`config.mk`:
```
export PLATFORM = asap7
export DESIGN_NAME = brownout_supervisor_mc_flat
export DESIGN_NICKNAME = d
export VERILOG_FILES = /design/src/rtl/brownout_supervisor_mc_if.sv /design/src/rtl/brownout_supervisor_mc.sv /design/src/flat_wrapper.sv
export SDC_FILE = /design/constraint.sdc
export NUM_CORES = 1
export LEC_CHECK = 0
export ABC_AREA = 1
export BUFFER_PORTS_ARGS = -buffer_cell BUFx2_ASAP7_75t_R
export CORE_MARGIN = 1
export CORE_UTILIZATION = 57
export CORNER = BC
export CTS_BUF_LIST = BUFx16f_ASAP7_75t_R
export DETAILED_ROUTE_END_ITERATION = 8
export GPL_ROUTABILITY_DRIVEN = 0
export PLACE_DENSITY = 0.77
export SYNTH_ARGS = -nofsm -noshare
export SYNTH_HDL_FRONTEND = slang
export SYNTH_SLANG_ARGS = --single-unit
```
`constraint.sdc`:
```
# times in ps, capacitances in fF
create_clock -name osc_ck -period 250 [get_ports osc_ck]
set_clock_uncertainty 5 [all_clocks]
set_input_delay 12.5 -clock osc_ck [delete_from_list [all_inputs] [get_ports osc_ck]]
set_output_delay 12.5 -clock osc_ck [all_outputs]
set_load 1 [all_outputs]
```
`src/rtl/brownout_supervisor_mc_if.sv`:
```
// Control/status bundle between the brownout back end and its host:
// enables, raw comparators, configuration, and the filtered/trip outputs.
interface brownout_supervisor_mc_if #(
  parameter int NCH    = 4,
  parameter int FILT_W = 4,
  parameter int HOLD_W = 16
);
  logic              ena;
  logic [NCH-1:0]    dcomp;
  logic [NCH-1:0]    ch_mask;
  logic [FILT_W-1:0] filt_len;
  logic [HOLD_W-1:0] hold_len;
  logic              force_short_oneshot;
  logic              clr_flags;
  logic [NCH-1:0]    brout_filt;
  logic              out;
  logic              vunder;
  logic              timed_out;
  logic [NCH-1:0]    flags;
  logic [1:0]        state;

  modport master (
    output ena, dcomp, ch_mask, filt_len, hold_len, force_short_oneshot, clr_flags,
    input  brout_filt, out, vunder, timed_out, flags, state
  );

  modport slave (
    input  ena, dcomp, ch_mask, filt_len, hold_len, force_short_oneshot, clr_flags,
    output brout_filt, out, vunder, timed_out, flags, state
  );
endinterface

```
`src/rtl/brownout_supervisor_mc.sv`:
```
// Multi-channel brownout back end: per-channel sync + glitch filter feeding
// a trip/hold one-shot FSM, with sticky per-channel trip flags.
//
// state   | meaning
// IDLE    | block disabled, filters and hold counter held cleared
// ARMED   | watching the qualified trip
// TRIPPED | brownout asserted while any unmasked channel is low
// HOLD    | trip cleared, out held high for the one-shot hold time
module brownout_supervisor_mc #(
  parameter int NCH        = 4,
  parameter int FILT_W     = 4,
  parameter int HOLD_W     = 16,
  parameter int SHORT_HOLD = 16
) (
  input  logic osc_ck,
  input  logic resetb,
  brownout_supervisor_mc_if.slave bus
);
  typedef enum logic [1:0] {IDLE = 2'd0, ARMED = 2'd1, TRIPPED = 2'd2, HOLD = 2'd3} state_t;

  state_t            state_q, state_d;
  logic [NCH-1:0]    s1_q, s2_q;
  logic [NCH-1:0]    bf_q, bf_d;
  logic [NCH-1:0]    flags_q, flags_d;
  logic [FILT_W-1:0] cnt_q [NCH];
  logic [FILT_W-1:0] cnt_d [NCH];
  logic [FILT_W-1:0] n_m1;
  logic [HOLD_W-1:0] hold_q, hold_d, hs_m1;
  logic              out_q, out_d, to_q, to_d;
  logic              trip, filt_clr;

  always_ff @(posedge osc_ck or negedge resetb) begin
    if (!resetb) begin
      s1_q <= '0;
      s2_q <= '0;
    end else begin
      s1_q <= bus.dcomp;
      s2_q <= s1_q;
    end
  end

  // A shortened filt_len takes effect at once, so a count already past it fires.
  always_comb begin
    n_m1     = (bus.filt_len == '0) ? '0 : bus.filt_len - FILT_W'(1);
    filt_clr = (state_q == IDLE) || !bus.ena;
    for (int i = 0; i < NCH; i++) begin
      bf_d[i]  = bf_q[i];
      cnt_d[i] = cnt_q[i];
      if (filt_clr) begin
        bf_d[i]  = 1'b0;
        cnt_d[i] = '0;
      end else if (s2_q[i] != bf_q[i]) begin
        if (cnt_q[i] >= n_m1) begin
          bf_d[i]  = ~bf_q[i];
          cnt_d[i] = '0;
        end else begin
          cnt_d[i] = cnt_q[i] + FILT_W'(1);
        end
      end else begin
        cnt_d[i] = '0;
      end
    end
    flags_d = (flags_q & ~{NCH{bus.clr_flags}}) | (bf_d & ~bf_q & ~bus.ch_mask);
  end

  assign trip  = |(bf_q & ~bus.ch_mask);
  assign hs_m1 = bus.force_short_oneshot ? HOLD_W'(SHORT_HOLD - 1)
               : ((bus.hold_len == '0) ? '0 : bus.hold_len - HOLD_W'(1));

  always_comb begin
    state_d = state_q;
    hold_d  = hold_q;
    to_d    = 1'b0;
    if (!bus.ena) begin
      state_d = IDLE;
      hold_d  = '0;
    end else begin
      unique case (state_q)
        IDLE:    state_d = ARMED;
        ARMED:   if (trip) state_d = TRIPPED;
        TRIPPED: begin
          if (!trip) begin
            state_d = HOLD;
            hold_d  = hs_m1;
          end
        end
        HOLD: begin
          if (trip) begin
            state_d = TRIPPED;
          end else if (hold_q == '0) begin
            state_d = ARMED;
            to_d    = 1'b1;
          end else begin
            hold_d = hold_q - HOLD_W'(1);
          end
        end
        default: state_d = IDLE;
      endcase
    end
    out_d = (state_d == TRIPPED) || (state_d == HOLD);
  end

  always_ff @(posedge osc_ck or negedge resetb) begin
    if (!resetb) begin
      state_q <= IDLE;
      hold_q  <= '0;
      out_q   <= 1'b0;
      to_q    <= 1'b0;
      bf_q    <= '0;
      flags_q <= '0;
      for (int i = 0; i < NCH; i++) cnt_q[i] <= '0;
    end else begin
      state_q <= state_d;
      hold_q  <= hold_d;
      out_q   <= out_d;
      to_q    <= to_d;
      bf_q    <= bf_d;
      flags_q <= flags_d;
      for (int i = 0; i < NCH; i++) cnt_q[i] <= cnt_d[i];
    end
  end

  assign bus.brout_filt = bf_q;
  assign bus.out        = out_q;
  assign bus.vunder     = trip;
  assign bus.timed_out  = to_q;
  assign bus.flags      = flags_q;
  assign bus.state      = state_q;
endmodule

```
`src/flat_wrapper.sv`:
```
// flat-port wrapper written by rule: the top's interface ports become plain ports
module brownout_supervisor_mc_flat 
#(
  parameter int NCH        = 4,
  parameter int FILT_W     = 4,
  parameter int HOLD_W     = 16,
  parameter int SHORT_HOLD = 16
)
  (osc_ck, resetb, bus_ena, bus_dcomp, bus_ch_mask, bus_filt_len, bus_hold_len, bus_force_short_oneshot, bus_clr_flags, bus_brout_filt, bus_out, bus_vunder, bus_timed_out, bus_flags, bus_state);
  brownout_supervisor_mc_if #(.NCH(NCH), .FILT_W(FILT_W), .HOLD_W(HOLD_W)) bus_i ();
  input  logic osc_ck;
  input  logic resetb;
  input wire logic [$bits(bus_i.ena)-1:0] bus_ena;
  input wire logic [$bits(bus_i.dcomp)-1:0] bus_dcomp;
  input wire logic [$bits(bus_i.ch_mask)-1:0] bus_ch_mask;
  input wire logic [$bits(bus_i.filt_len)-1:0] bus_filt_len;
  input wire logic [$bits(bus_i.hold_len)-1:0] bus_hold_len;
  input wire logic [$bits(bus_i.force_short_oneshot)-1:0] bus_force_short_oneshot;
  input wire logic [$bits(bus_i.clr_flags)-1:0] bus_clr_flags;
  output wire logic [$bits(bus_i.brout_filt)-1:0] bus_brout_filt;
  output wire logic [$bits(bus_i.out)-1:0] bus_out;
  output wire logic [$bits(bus_i.vunder)-1:0] bus_vunder;
  output wire logic [$bits(bus_i.timed_out)-1:0] bus_timed_out;
  output wire logic [$bits(bus_i.flags)-1:0] bus_flags;
  output wire logic [$bits(bus_i.state)-1:0] bus_state;
  assign bus_i.ena = bus_ena;
  assign bus_i.dcomp = bus_dcomp;
  assign bus_i.ch_mask = bus_ch_mask;
  assign bus_i.filt_len = bus_filt_len;
  assign bus_i.hold_len = bus_hold_len;
  assign bus_i.force_short_oneshot = bus_force_short_oneshot;
  assign bus_i.clr_flags = bus_clr_flags;
  assign bus_brout_filt = bus_i.brout_filt;
  assign bus_out = bus_i.out;
  assign bus_vunder = bus_i.vunder;
  assign bus_timed_out = bus_i.timed_out;
  assign bus_flags = bus_i.flags;
  assign bus_state = bus_i.state;
  brownout_supervisor_mc #(.NCH(NCH), .FILT_W(FILT_W), .HOLD_W(HOLD_W), .SHORT_HOLD(SHORT_HOLD)) u_core (.osc_ck(osc_ck), .resetb(resetb), .bus(bus_i));
endmodule
```
# After elaboration in Yosys (flattened, before gate mapping)
# Index checks and enable logic that the tools add are counted.
[totals] ff_bits=52
[classes] n_bitwise=12 n_lt_le_gt_ge=4 n_addsub=7 n_reduce_logical=9 eq_ne=13 mux=42
[op_table] op="16-bit 2-to-1 mux" count=6
[op_table] op="4-bit 2-to-1 mux" count=13
[op_table] op="16-bit zero test" count=2
[op_table] op="16-bit one-hot mux with 2 select lines" count=1
[op_table] op="16-bit by 1-bit subtractor with 16-bit output, second input constant" count=2
[op_table] op="4-bit by 1-bit adder with 4-bit output, second input constant" count=4
[op_table] op="4-bit bitwise AND" count=4
[op_table] op="4-bit >= comparator" count=4
[op_table] op="1-bit 2-to-1 mux" count=16
[op_table] op="4-bit inverter" count=3
[op_table] op="2-bit 2-to-1 mux" count=5
[op_table] op="3-bit inequality test, second input constant" count=3
[op_table] op="2-bit equality test, second input constant" count=4
[op_table] op="2-bit one-hot mux with 4 select lines" count=1
[op_table] op="4-bit zero test" count=1
[op_table] op="1-bit inequality test" count=4
[op_table] op="1-bit inverter" count=4
[op_table] op="4-bit bitwise OR" count=1
[op_table] op="4-bit AND reduction" count=1
[op_table] op="4-bit OR reduction" count=1
[op_table] op="4-bit by 1-bit subtractor with 4-bit output, second input constant" count=1
[op_table] op="3-bit by 1-bit inequality test with 1-bit output, second input constant" count=1
[op_table] op="2-bit by 1-bit equality test with 1-bit output, second input constant" count=1
[op_table] op="2-bit zero test" count=1
[op_table] op="2 further kinds" count=3

# Depth between registers and ports, before layout
# Gate-level depths: netlist of run 1.
[logic_depth] depth_word=9 mapped_depth=11 ltp_nobuf=10

# Worst setup path after synthesis of run 1
# Ideal clock, no wire load.
[synth_path] kind="reg-to-reg" start="reg u_core.hold_q[0]" end="reg u_core.hold_q[0]" required_time_ps=229.9 stages_incl_launch_ff=11 n_path_buf=1 synth_period_minus_slack_ps=233.2 arrival_ps=213.1 path_slack_ps=16.8 setup_time_ps=15.1 path_cell_list="DFFASRHQNx1 > NAND2x2 > NOR2x2 > NAND3x2 > NOR3x2 > NAND2x2 > OAI21x1 > NOR2x2 > BUFx6f > OAI21x1 > OAI21x1"
[synth_via] elab_chain_cells=5 elab_cells_between_ends=8 cone_classes="add/sub (1); eq/ne (1); mux (4); reduce/logical (2)"
[synth_rtl] element="start: declaration" line="brownout_supervisor_mc.sv:28" source="logic [HOLD_W-1:0] hold_q, hold_d, hs_m1;"
[synth_rtl] element="start signal: assignment" line="brownout_supervisor_mc.sv:114" source="hold_q <= hold_d;"
[synth_rtl] element="16-bit by 1-bit subtractor with 16-bit output" line="brownout_supervisor_mc.sv:94" source="hold_d = hold_q - HOLD_W'(1);"
[synth_rtl] element="16-bit 2-to-1 mux" line="brownout_supervisor_mc.sv:90" source="end else if (hold_q == '0) begin"
[synth_rtl] element="16-bit 2-to-1 mux" line="brownout_supervisor_mc.sv:88" source="if (trip) begin"
[synth_rtl] element="16-bit one-hot mux with 2 select lines" line="brownout_supervisor_mc.sv:78" source="unique case (state_q)"
[synth_rtl] element="16-bit 2-to-1 mux" line="brownout_supervisor_mc.sv:74" source="if (!bus.ena) begin"
# Several ways; a longest one is shown, not always the timed one. The select of a mux whose other input is x is not followed.
# A chain may end at the register's enable or synchronous reset.

# Final worst setup path of run 1
[layout_path] start="reg u_core.hold_q[1]" end="reg u_core.hold_q[12]"
# The elaborated chain is that of the path after synthesis.

==> results of run 1 <==
critical path: stages (launching register included):
cell	delay, ps
DFFASRHQNx1	49
NAND2x2	19
NOR2x2	19
NAND3x2	20
NOR3x2	19
NAND2x2	13
OAI21x1	15
NOR2x2	28
INVx2	21
OAI21x1	13
layout by cell type (no fill, tap or decap), drive strengths merged, types with 22 or more instances in the layout:
| cell | netlist | routed |
|---|---|---|
| TIEHI | 1 | 51 |
| NOR2 | 53 | 53 |
| BUF | 5 | 83 |
| OAI21 | 32 | 32 |
| DFFASRHQN | 51 | 51 |
| AOI21 | 22 | 22 |
| NAND2 | 59 | 59 |
| AO21 | 23 | 23 |
| INV | 74 | 76 |
final timing paths:
path,start,endpoint,cells past startpoint
hold reg to reg,u_core.s1_q[3],u_core.s2_q[3],1
setup / recovery,u_core.hold_q[1],u_core.hold_q[12],9
min in group osc_ck,bus_hold_len[0],u_core.hold_q[0],4
setup reg to reg,u_core.hold_q[1],u_core.hold_q[12],9
hold / removal,resetb,u_core.bus.flags[1],1
max in group asynchronous,resetb,u_core.cnt_q[5],1
cells in the mapped netlist:
cell         number
OAI22x1           6
AND2x2           12
DFFASRHQNx1      51
INVx1            70
AO21x2            5
NOR3x1            3
OR5x1             1
NAND3x1           2
AND3x2            1
OR4x1             1
NAND3x2           1
NOR2x2            2
NAND2x1          56
OR2x4             2
AOI22x1           4
OAI21x1          32
NOR3x2            1
NAND2x2           3
AOI21x1          22
AO22x1            2
XNOR2x2           5
TIEHIx1           1
OA21x2            8
AND4x1            1
OR2x2             4
XOR2x2           12
NOR2x1           51
INVx2             4
BUFx2             2
BUFx6f            2
BUFx3             1
AND3x1            9
AO21x1           18
where the power goes:
| part | switching (W) | internal (W) | total [W] |
|---|---|---|---|
| clock network | 0.000115 | 0.000185 | 0.000300 |
| registers | 0.00000635 | 0.000195 | 0.000201 |
| logic | 0.0000950 | 0.0000623 | 0.000157 |
logic make-up (layout without fill, tap and decap cells):
| family | count (synthesis) | count (layout) | synth area share [%] |
|---|---|---|---|
| flops | 51 | 51 | 37.8 |
| simple gates | 150 | 150 | 28.0 |
| buf+inv | 79 | 159 | 7.47 |
| compound gates | 97 | 97 | 21.3 |
| xor+xnor | 17 | 17 | 5.33 |
| other cells | 1 | 51 | 0.0855 |
stage by stage:
stage	hold slack, ps	power [W]	setup slack, ps
final	0.955	0.000659	9.25
after detailed placement	8.65	0.000352	11.3
after global placement	8.54	0.000350	16.2
after CTS	0.811	0.000655	9.19
after global routing	1.55	0.000676	0.338
after floorplan	-9.40	0.000315	16.8
routing by layer:
| layer | GRT usage, % | routed length [um] | vias up | share of wire, % |
|---|---|---|---|---|
| M7 | 0 | 0 | - | 0 |
| M6 | 0 | 0 | 0 | 0 |
| M5 | 2.21 | 26 | 0 | 3.0 |
| M4 | 2.55 | 80 | 29 | 9.1 |
| M3 | 15.5 | 410 | 177 | 47 |
| M2 | 20.7 | 361 | 1951 | 41 |
| M1 | - | - | 1443 | - |
cell type report:
| class | instances | area, um2 |
|---|---|---|
| flip-flops and latches | 51 | 19.3 |
| clock buffers | 5 | 1.60 |
| fillers | 447 | 23.8 |
| inverters | 74 | 3.30 |
| repair buffers | 78 | 5.92 |
| tie cells | 51 | 2.23 |
| clock inverters | 2 | 0.117 |
| well taps | 68 | 1.98 |
| multi-input cells | 264 | 28.0 |
what timing repair did:
action,CTS,global route
resized for setup,0,0
setup buffers,0,7
endpoints found under the setup margin,0,3
hold buffers,17,0
endpoints found under the hold margin,9,0
state kept, by name, summed over array words and instances (netlist names), 4 cells and up:
| signal | cells |
|---|---|
| u_core.bus.brout_filt | 4 |
| u_core.cnt_q | 16 |
| u_core.hold_q | 16 |
| u_core.s2_q | 4 |
| u_core.bus.flags | 4 |
| u_core.s1_q | 4 |
==> flow_summary_export.csv, run 1 <==
group,metric,value,unit
status,status,"finished, final reports clean",
critical_path,crit_required,262,ps
synthesis,avgSynthCellArea,0.130,um2
synthesis,synthDistinctLibCells,33,
sta,finalCritPeriodShare,96.3,%
sta,drv_slew,0,
die,dieArea,132,um2
sta,max_freq,4.15,GHz
die,row_count,34,
cts,numCtsBuffers,5,
cts,cts-htree-levels,2,
placed_design,placed_cell_area,58.9,um2
cts,cts_tree,"done",
sta,finalSetupTns,0,ps
critical_path,endpoint_kind,"flip-flop",
cts,cts.sinks,51,
layout,nets,558,
sta,worstMarginPinSlew,174,ps
sta,rsz0062_at_grt,"false",
synthesis,syn_inst,395,
cts,clk_path_buf_depth,2,
pwr,irDropWorstVdd,6.02,mV
routing,ant_nets,0,
global_routing,first_global_vias,3379,
layout,drive_gt1_share,27.4,%
synthesis,synth.top_cells.by_area,"DFFASRHQNx1 38%, NAND2x1 9.6%, NOR2x1 8.7%, OAI21x1 7.3%, INVx1 6.0%",
layout,design_area,62.4,um2
layout,area_growth,22.1,%
layout,final_util,72.4,%
synthesis,ys_ff_latch,51,
routing,vias_per_cell,6.07,
global_routing,grt-ovfl-total,0,
routing,wire_per_inst,1.48,um
synthesis,yosysTopAreaCell,"DFFASRHQNx1",
critical_path,path_max_fanout,12,
synthesis,synth_top_area_share,37.8,%
sta,min_period,241,ps
cts,clk_pin_slew,10,ps
min_path,hp-class,"input port to asynchronous set/reset pin",
cts,clk_latency,33,ps
routing,dr.pass1.iters,2,
run,maxCapViolations,0,
routing,routed_wl,878,um
global_routing,grt_usage,8.33,%
synthesis,yosys_warnings,1,
die,floorplan.initialDensity,59.3,%
die,fp.coreArea,86.3,um2
layout,antenna_cells,0,
pwr,pwr_density_cell,10500,mW/mm2
die,pin_count,46,
placed_design,place.detailed.instances,562,
global_routing,grt_first_pass_wirelength,1470,um
die,die_w,11.5,um
critical_path,worstSetupStartpointType,"flip-flop",
critical_path,cp_data_arrival_time,253,ps
routing,vias,3600,
layout,final_cells,593,
sta,hold_viol,0,
synthesis,synth_area,51.2,um2
routing,drtIter0Drc,62,
sta,finalSetupViolCount,0,
routing,drcViolationCount,0,
critical_path,crit_type,"flip-flop to flip-flop",
synthesis,ys_seq_area_share,37.8,%
placed_design,port_buffers,45,
die,die_h,11.5,um
critical_path,r2r_slack,9,ps
placed_design,dp_hpwl,700,um
sta,max_slew_margin,45.6,%
global_routing,grt_max_degree,52,
pwr,p_leak,32.6,nW
cts,root_buffer,"BUFx16f",
(Power assumes the default switching activity.)
==> inputs of run 2 (changes only) <==
Settings changed: REMOVE_ABC_BUFFERS set to 1.
==> run 2 against run 1 <==
  * Total power down 0.49%
  * Critical path type unchanged
  * Sequential share of layout area down 0.058 points
  * Final area up 0.19%
  * Critical path depth up 1
  * Cell count unchanged
  * Combinational power about the same
==> flow_summary_export.csv, run 2 (same netlist as run 1, synthesis figures left out) <==
group,metric,value,unit
layout,area_growth,22.3,%
routing,drcViolationCount,0,
die,die_h,11.5,um
global_routing,m3_usage,16.8,%
routing,wl_m3,433,um
cts,root_buffer,"BUFx16f",
layout,nFillCells,456,
layout,final_common_cell,"INVx1",
routing,drt-m2-wl,327,um
routing,vias,3569,
sta,finalSetupTns,0,ps
pwr,pwr_density_cell,10500,mW/mm2
cts,clk_latency,32,ps
placed_design,dp_hpwl,717,um
sta,max_slew_margin,48.4,%
routing,dr.pass1.iters,4,
global_routing,grt_max_degree,52,
cts,cts_resized,0,
layout,antenna_cells,0,
global_routing,grt_usage,8.71,%
global_routing,first_global_vias,3489,
critical_path,r2r.worst_path.cells,10,
global_routing,grt_most_used_layer,"M2",
critical_path,worstReg2RegStart,"u_core.hold_q[1]",
routing,routed_wl,885,um
cts,cts.sinks,51,
layout,design_area,62.6,um2
run,maxCapViolations,0,
pwr,p_leak,32.9,nW
sta,finalCritPeriodShare,94.8,%
cts,clk_pin_slew,10,ps
cts,cts_tree,"done",
critical_path,cp_data_arrival_time,260,ps
sta,finalSetupViolCount,0,
die,row_count,34,
cts,cts-htree-levels,2,
sta,worstMarginPinSlew,165,ps
global_routing,grt-ovfl-total,0,
sta,rsz0062_at_grt,"false",
sta,hold_viol,0,
placed_design,placed_cell_area,58.8,um2
critical_path,crit_required,273,ps
pwr,irDropWorstVdd,7.15,mV
global_routing,grt_first_pass_wirelength,1530,um
layout,regArea,19.3,um2
die,fp.coreArea,86.3,um2
pwr,report.power.total,0.000655,W
min_path,hp-class,"input port to flip-flop",
routing,ant_nets,0,
routing,wire_per_inst,1.49,um
sta,min_period,237,ps
layout,reg_top3,"u_core.cnt_q: 16 flops, u_core.hold_q: 16 flops",
critical_path,r2r_slack,13,ps
min_path,worstHoldPathCells,4,
routing,drtIter0Drc,88,
global_routing,grtUsagem2,20.9,%
routing,m4_length,96,um
routing,vias_per_cell,6.02,
critical_path,timing.rr.end,"u_core.hold_q[8]",
critical_path,endpoint_kind,"flip-flop",
placed_design,port_buffers,45,
critical_path,path_max_fanout,8,
layout,mostFrequentLayoutCells,"71 x INVx1, 62 x BUFx2, 56 x NAND2x1",
layout,nets,558,
cts,clk_path_buf_depth,2,
layout,drive_gt1_share,27.4,%
sta,drv_slew,0,
die,floorplan.initialDensity,59.3,%
critical_path,crit_type,"flip-flop to flip-flop",
min_path,hold_start,"bus_hold_len[0]",
die,dieArea,132,um2
cts,numCtsBuffers,5,
die,pin_count,46,
sta,max_freq,4.22,GHz
layout,final_util,72.5,%
critical_path,worstSetupStartpointType,"flip-flop",
layout,multi_input_comb_area,28.0,um2
min_path,hold_path_end,"u_core.hold_q[0]",
global_routing,m4_usage,2.52,%
die,die_w,11.5,um
status,status,"finished, final reports clean",
==> run 2: layout make-up <==
class	instances	share of cell area, %
sequential	51	30.9
clock buffer	5	2.56
multi-input combinational	264	44.7
tie	51	3.57
clock inverter	2	0.186
tap	68	3.17
inverter	74	5.27
timing repair buffer	78	9.65
==> run 2: metrics by stage <==
| step | instances | worst slack [ps] | hold WS [ps] |
|---|---|---|---|
| floorplan | 440 | 9.41 | -9.40 |
| global placement | 561 | 14.3 | 8.57 |
| detailed placement | 561 | 6.73 | 8.64 |
| CTS | 585 | 4.44 | 0.266 |
| global route | 593 | 4.76 | 1.40 |
| finish | 593 | 13.0 | 1.57 |
==> run 2: metal layers <==
metal	vias to the layer above	part of all wire, %
M7	-	0
M5	0	3.1
M3	197	49
M1	1443	-
M4	26	11
M2	1903	37
M6	0	0
==> run 2: repair_timing <==
item,CTS,global route
setup buffers,0,8
hold buffers,17,0
endpoints found under the hold margin,9,0
endpoints found under the setup margin,0,7
==> run 2: critical path: stages (launching register included) <==
cell and delay (ps):
DFFASRHQNx1 54, NAND2x2 22, NOR2x2 15, NAND3x2 18, NOR3x2 19, NAND2x2 12
OAI21x1 15, NAND2x2 24, BUFx3 18, NOR2x1 6, AO21x2 20
==> run 2: power breakdown <==
group | internal, W | switching, W | leakage [nW] | total [W]
sequential | 0.000195 | 0.00000681 | 5.28 | 0.000202
clock | 0.000185 | 0.000112 | 1.70 | 0.000297
combinational | 0.0000621 | 0.0000943 | 25.9 | 0.000156
total | 0.000442 | 0.000213 | 32.9 | 0.000655
==> run 2: worst max path at each step <==
stage,startpoint,end,slack [ps],depth (start not counted)
after CTS,u_core.hold_q[1],u_core.hold_q[15],4,10
after detailed placement,u_core.hold_q[1],u_core.hold_q[15],7,10
after global placement,u_core.hold_q[1],u_core.hold_q[12],14,10
after global routing,u_core.hold_q[1],u_core.hold_q[9],5,10
after floorplan,u_core.hold_q[0],u_core.hold_q[11],9,10
final,u_core.hold_q[1],u_core.hold_q[8],13,10
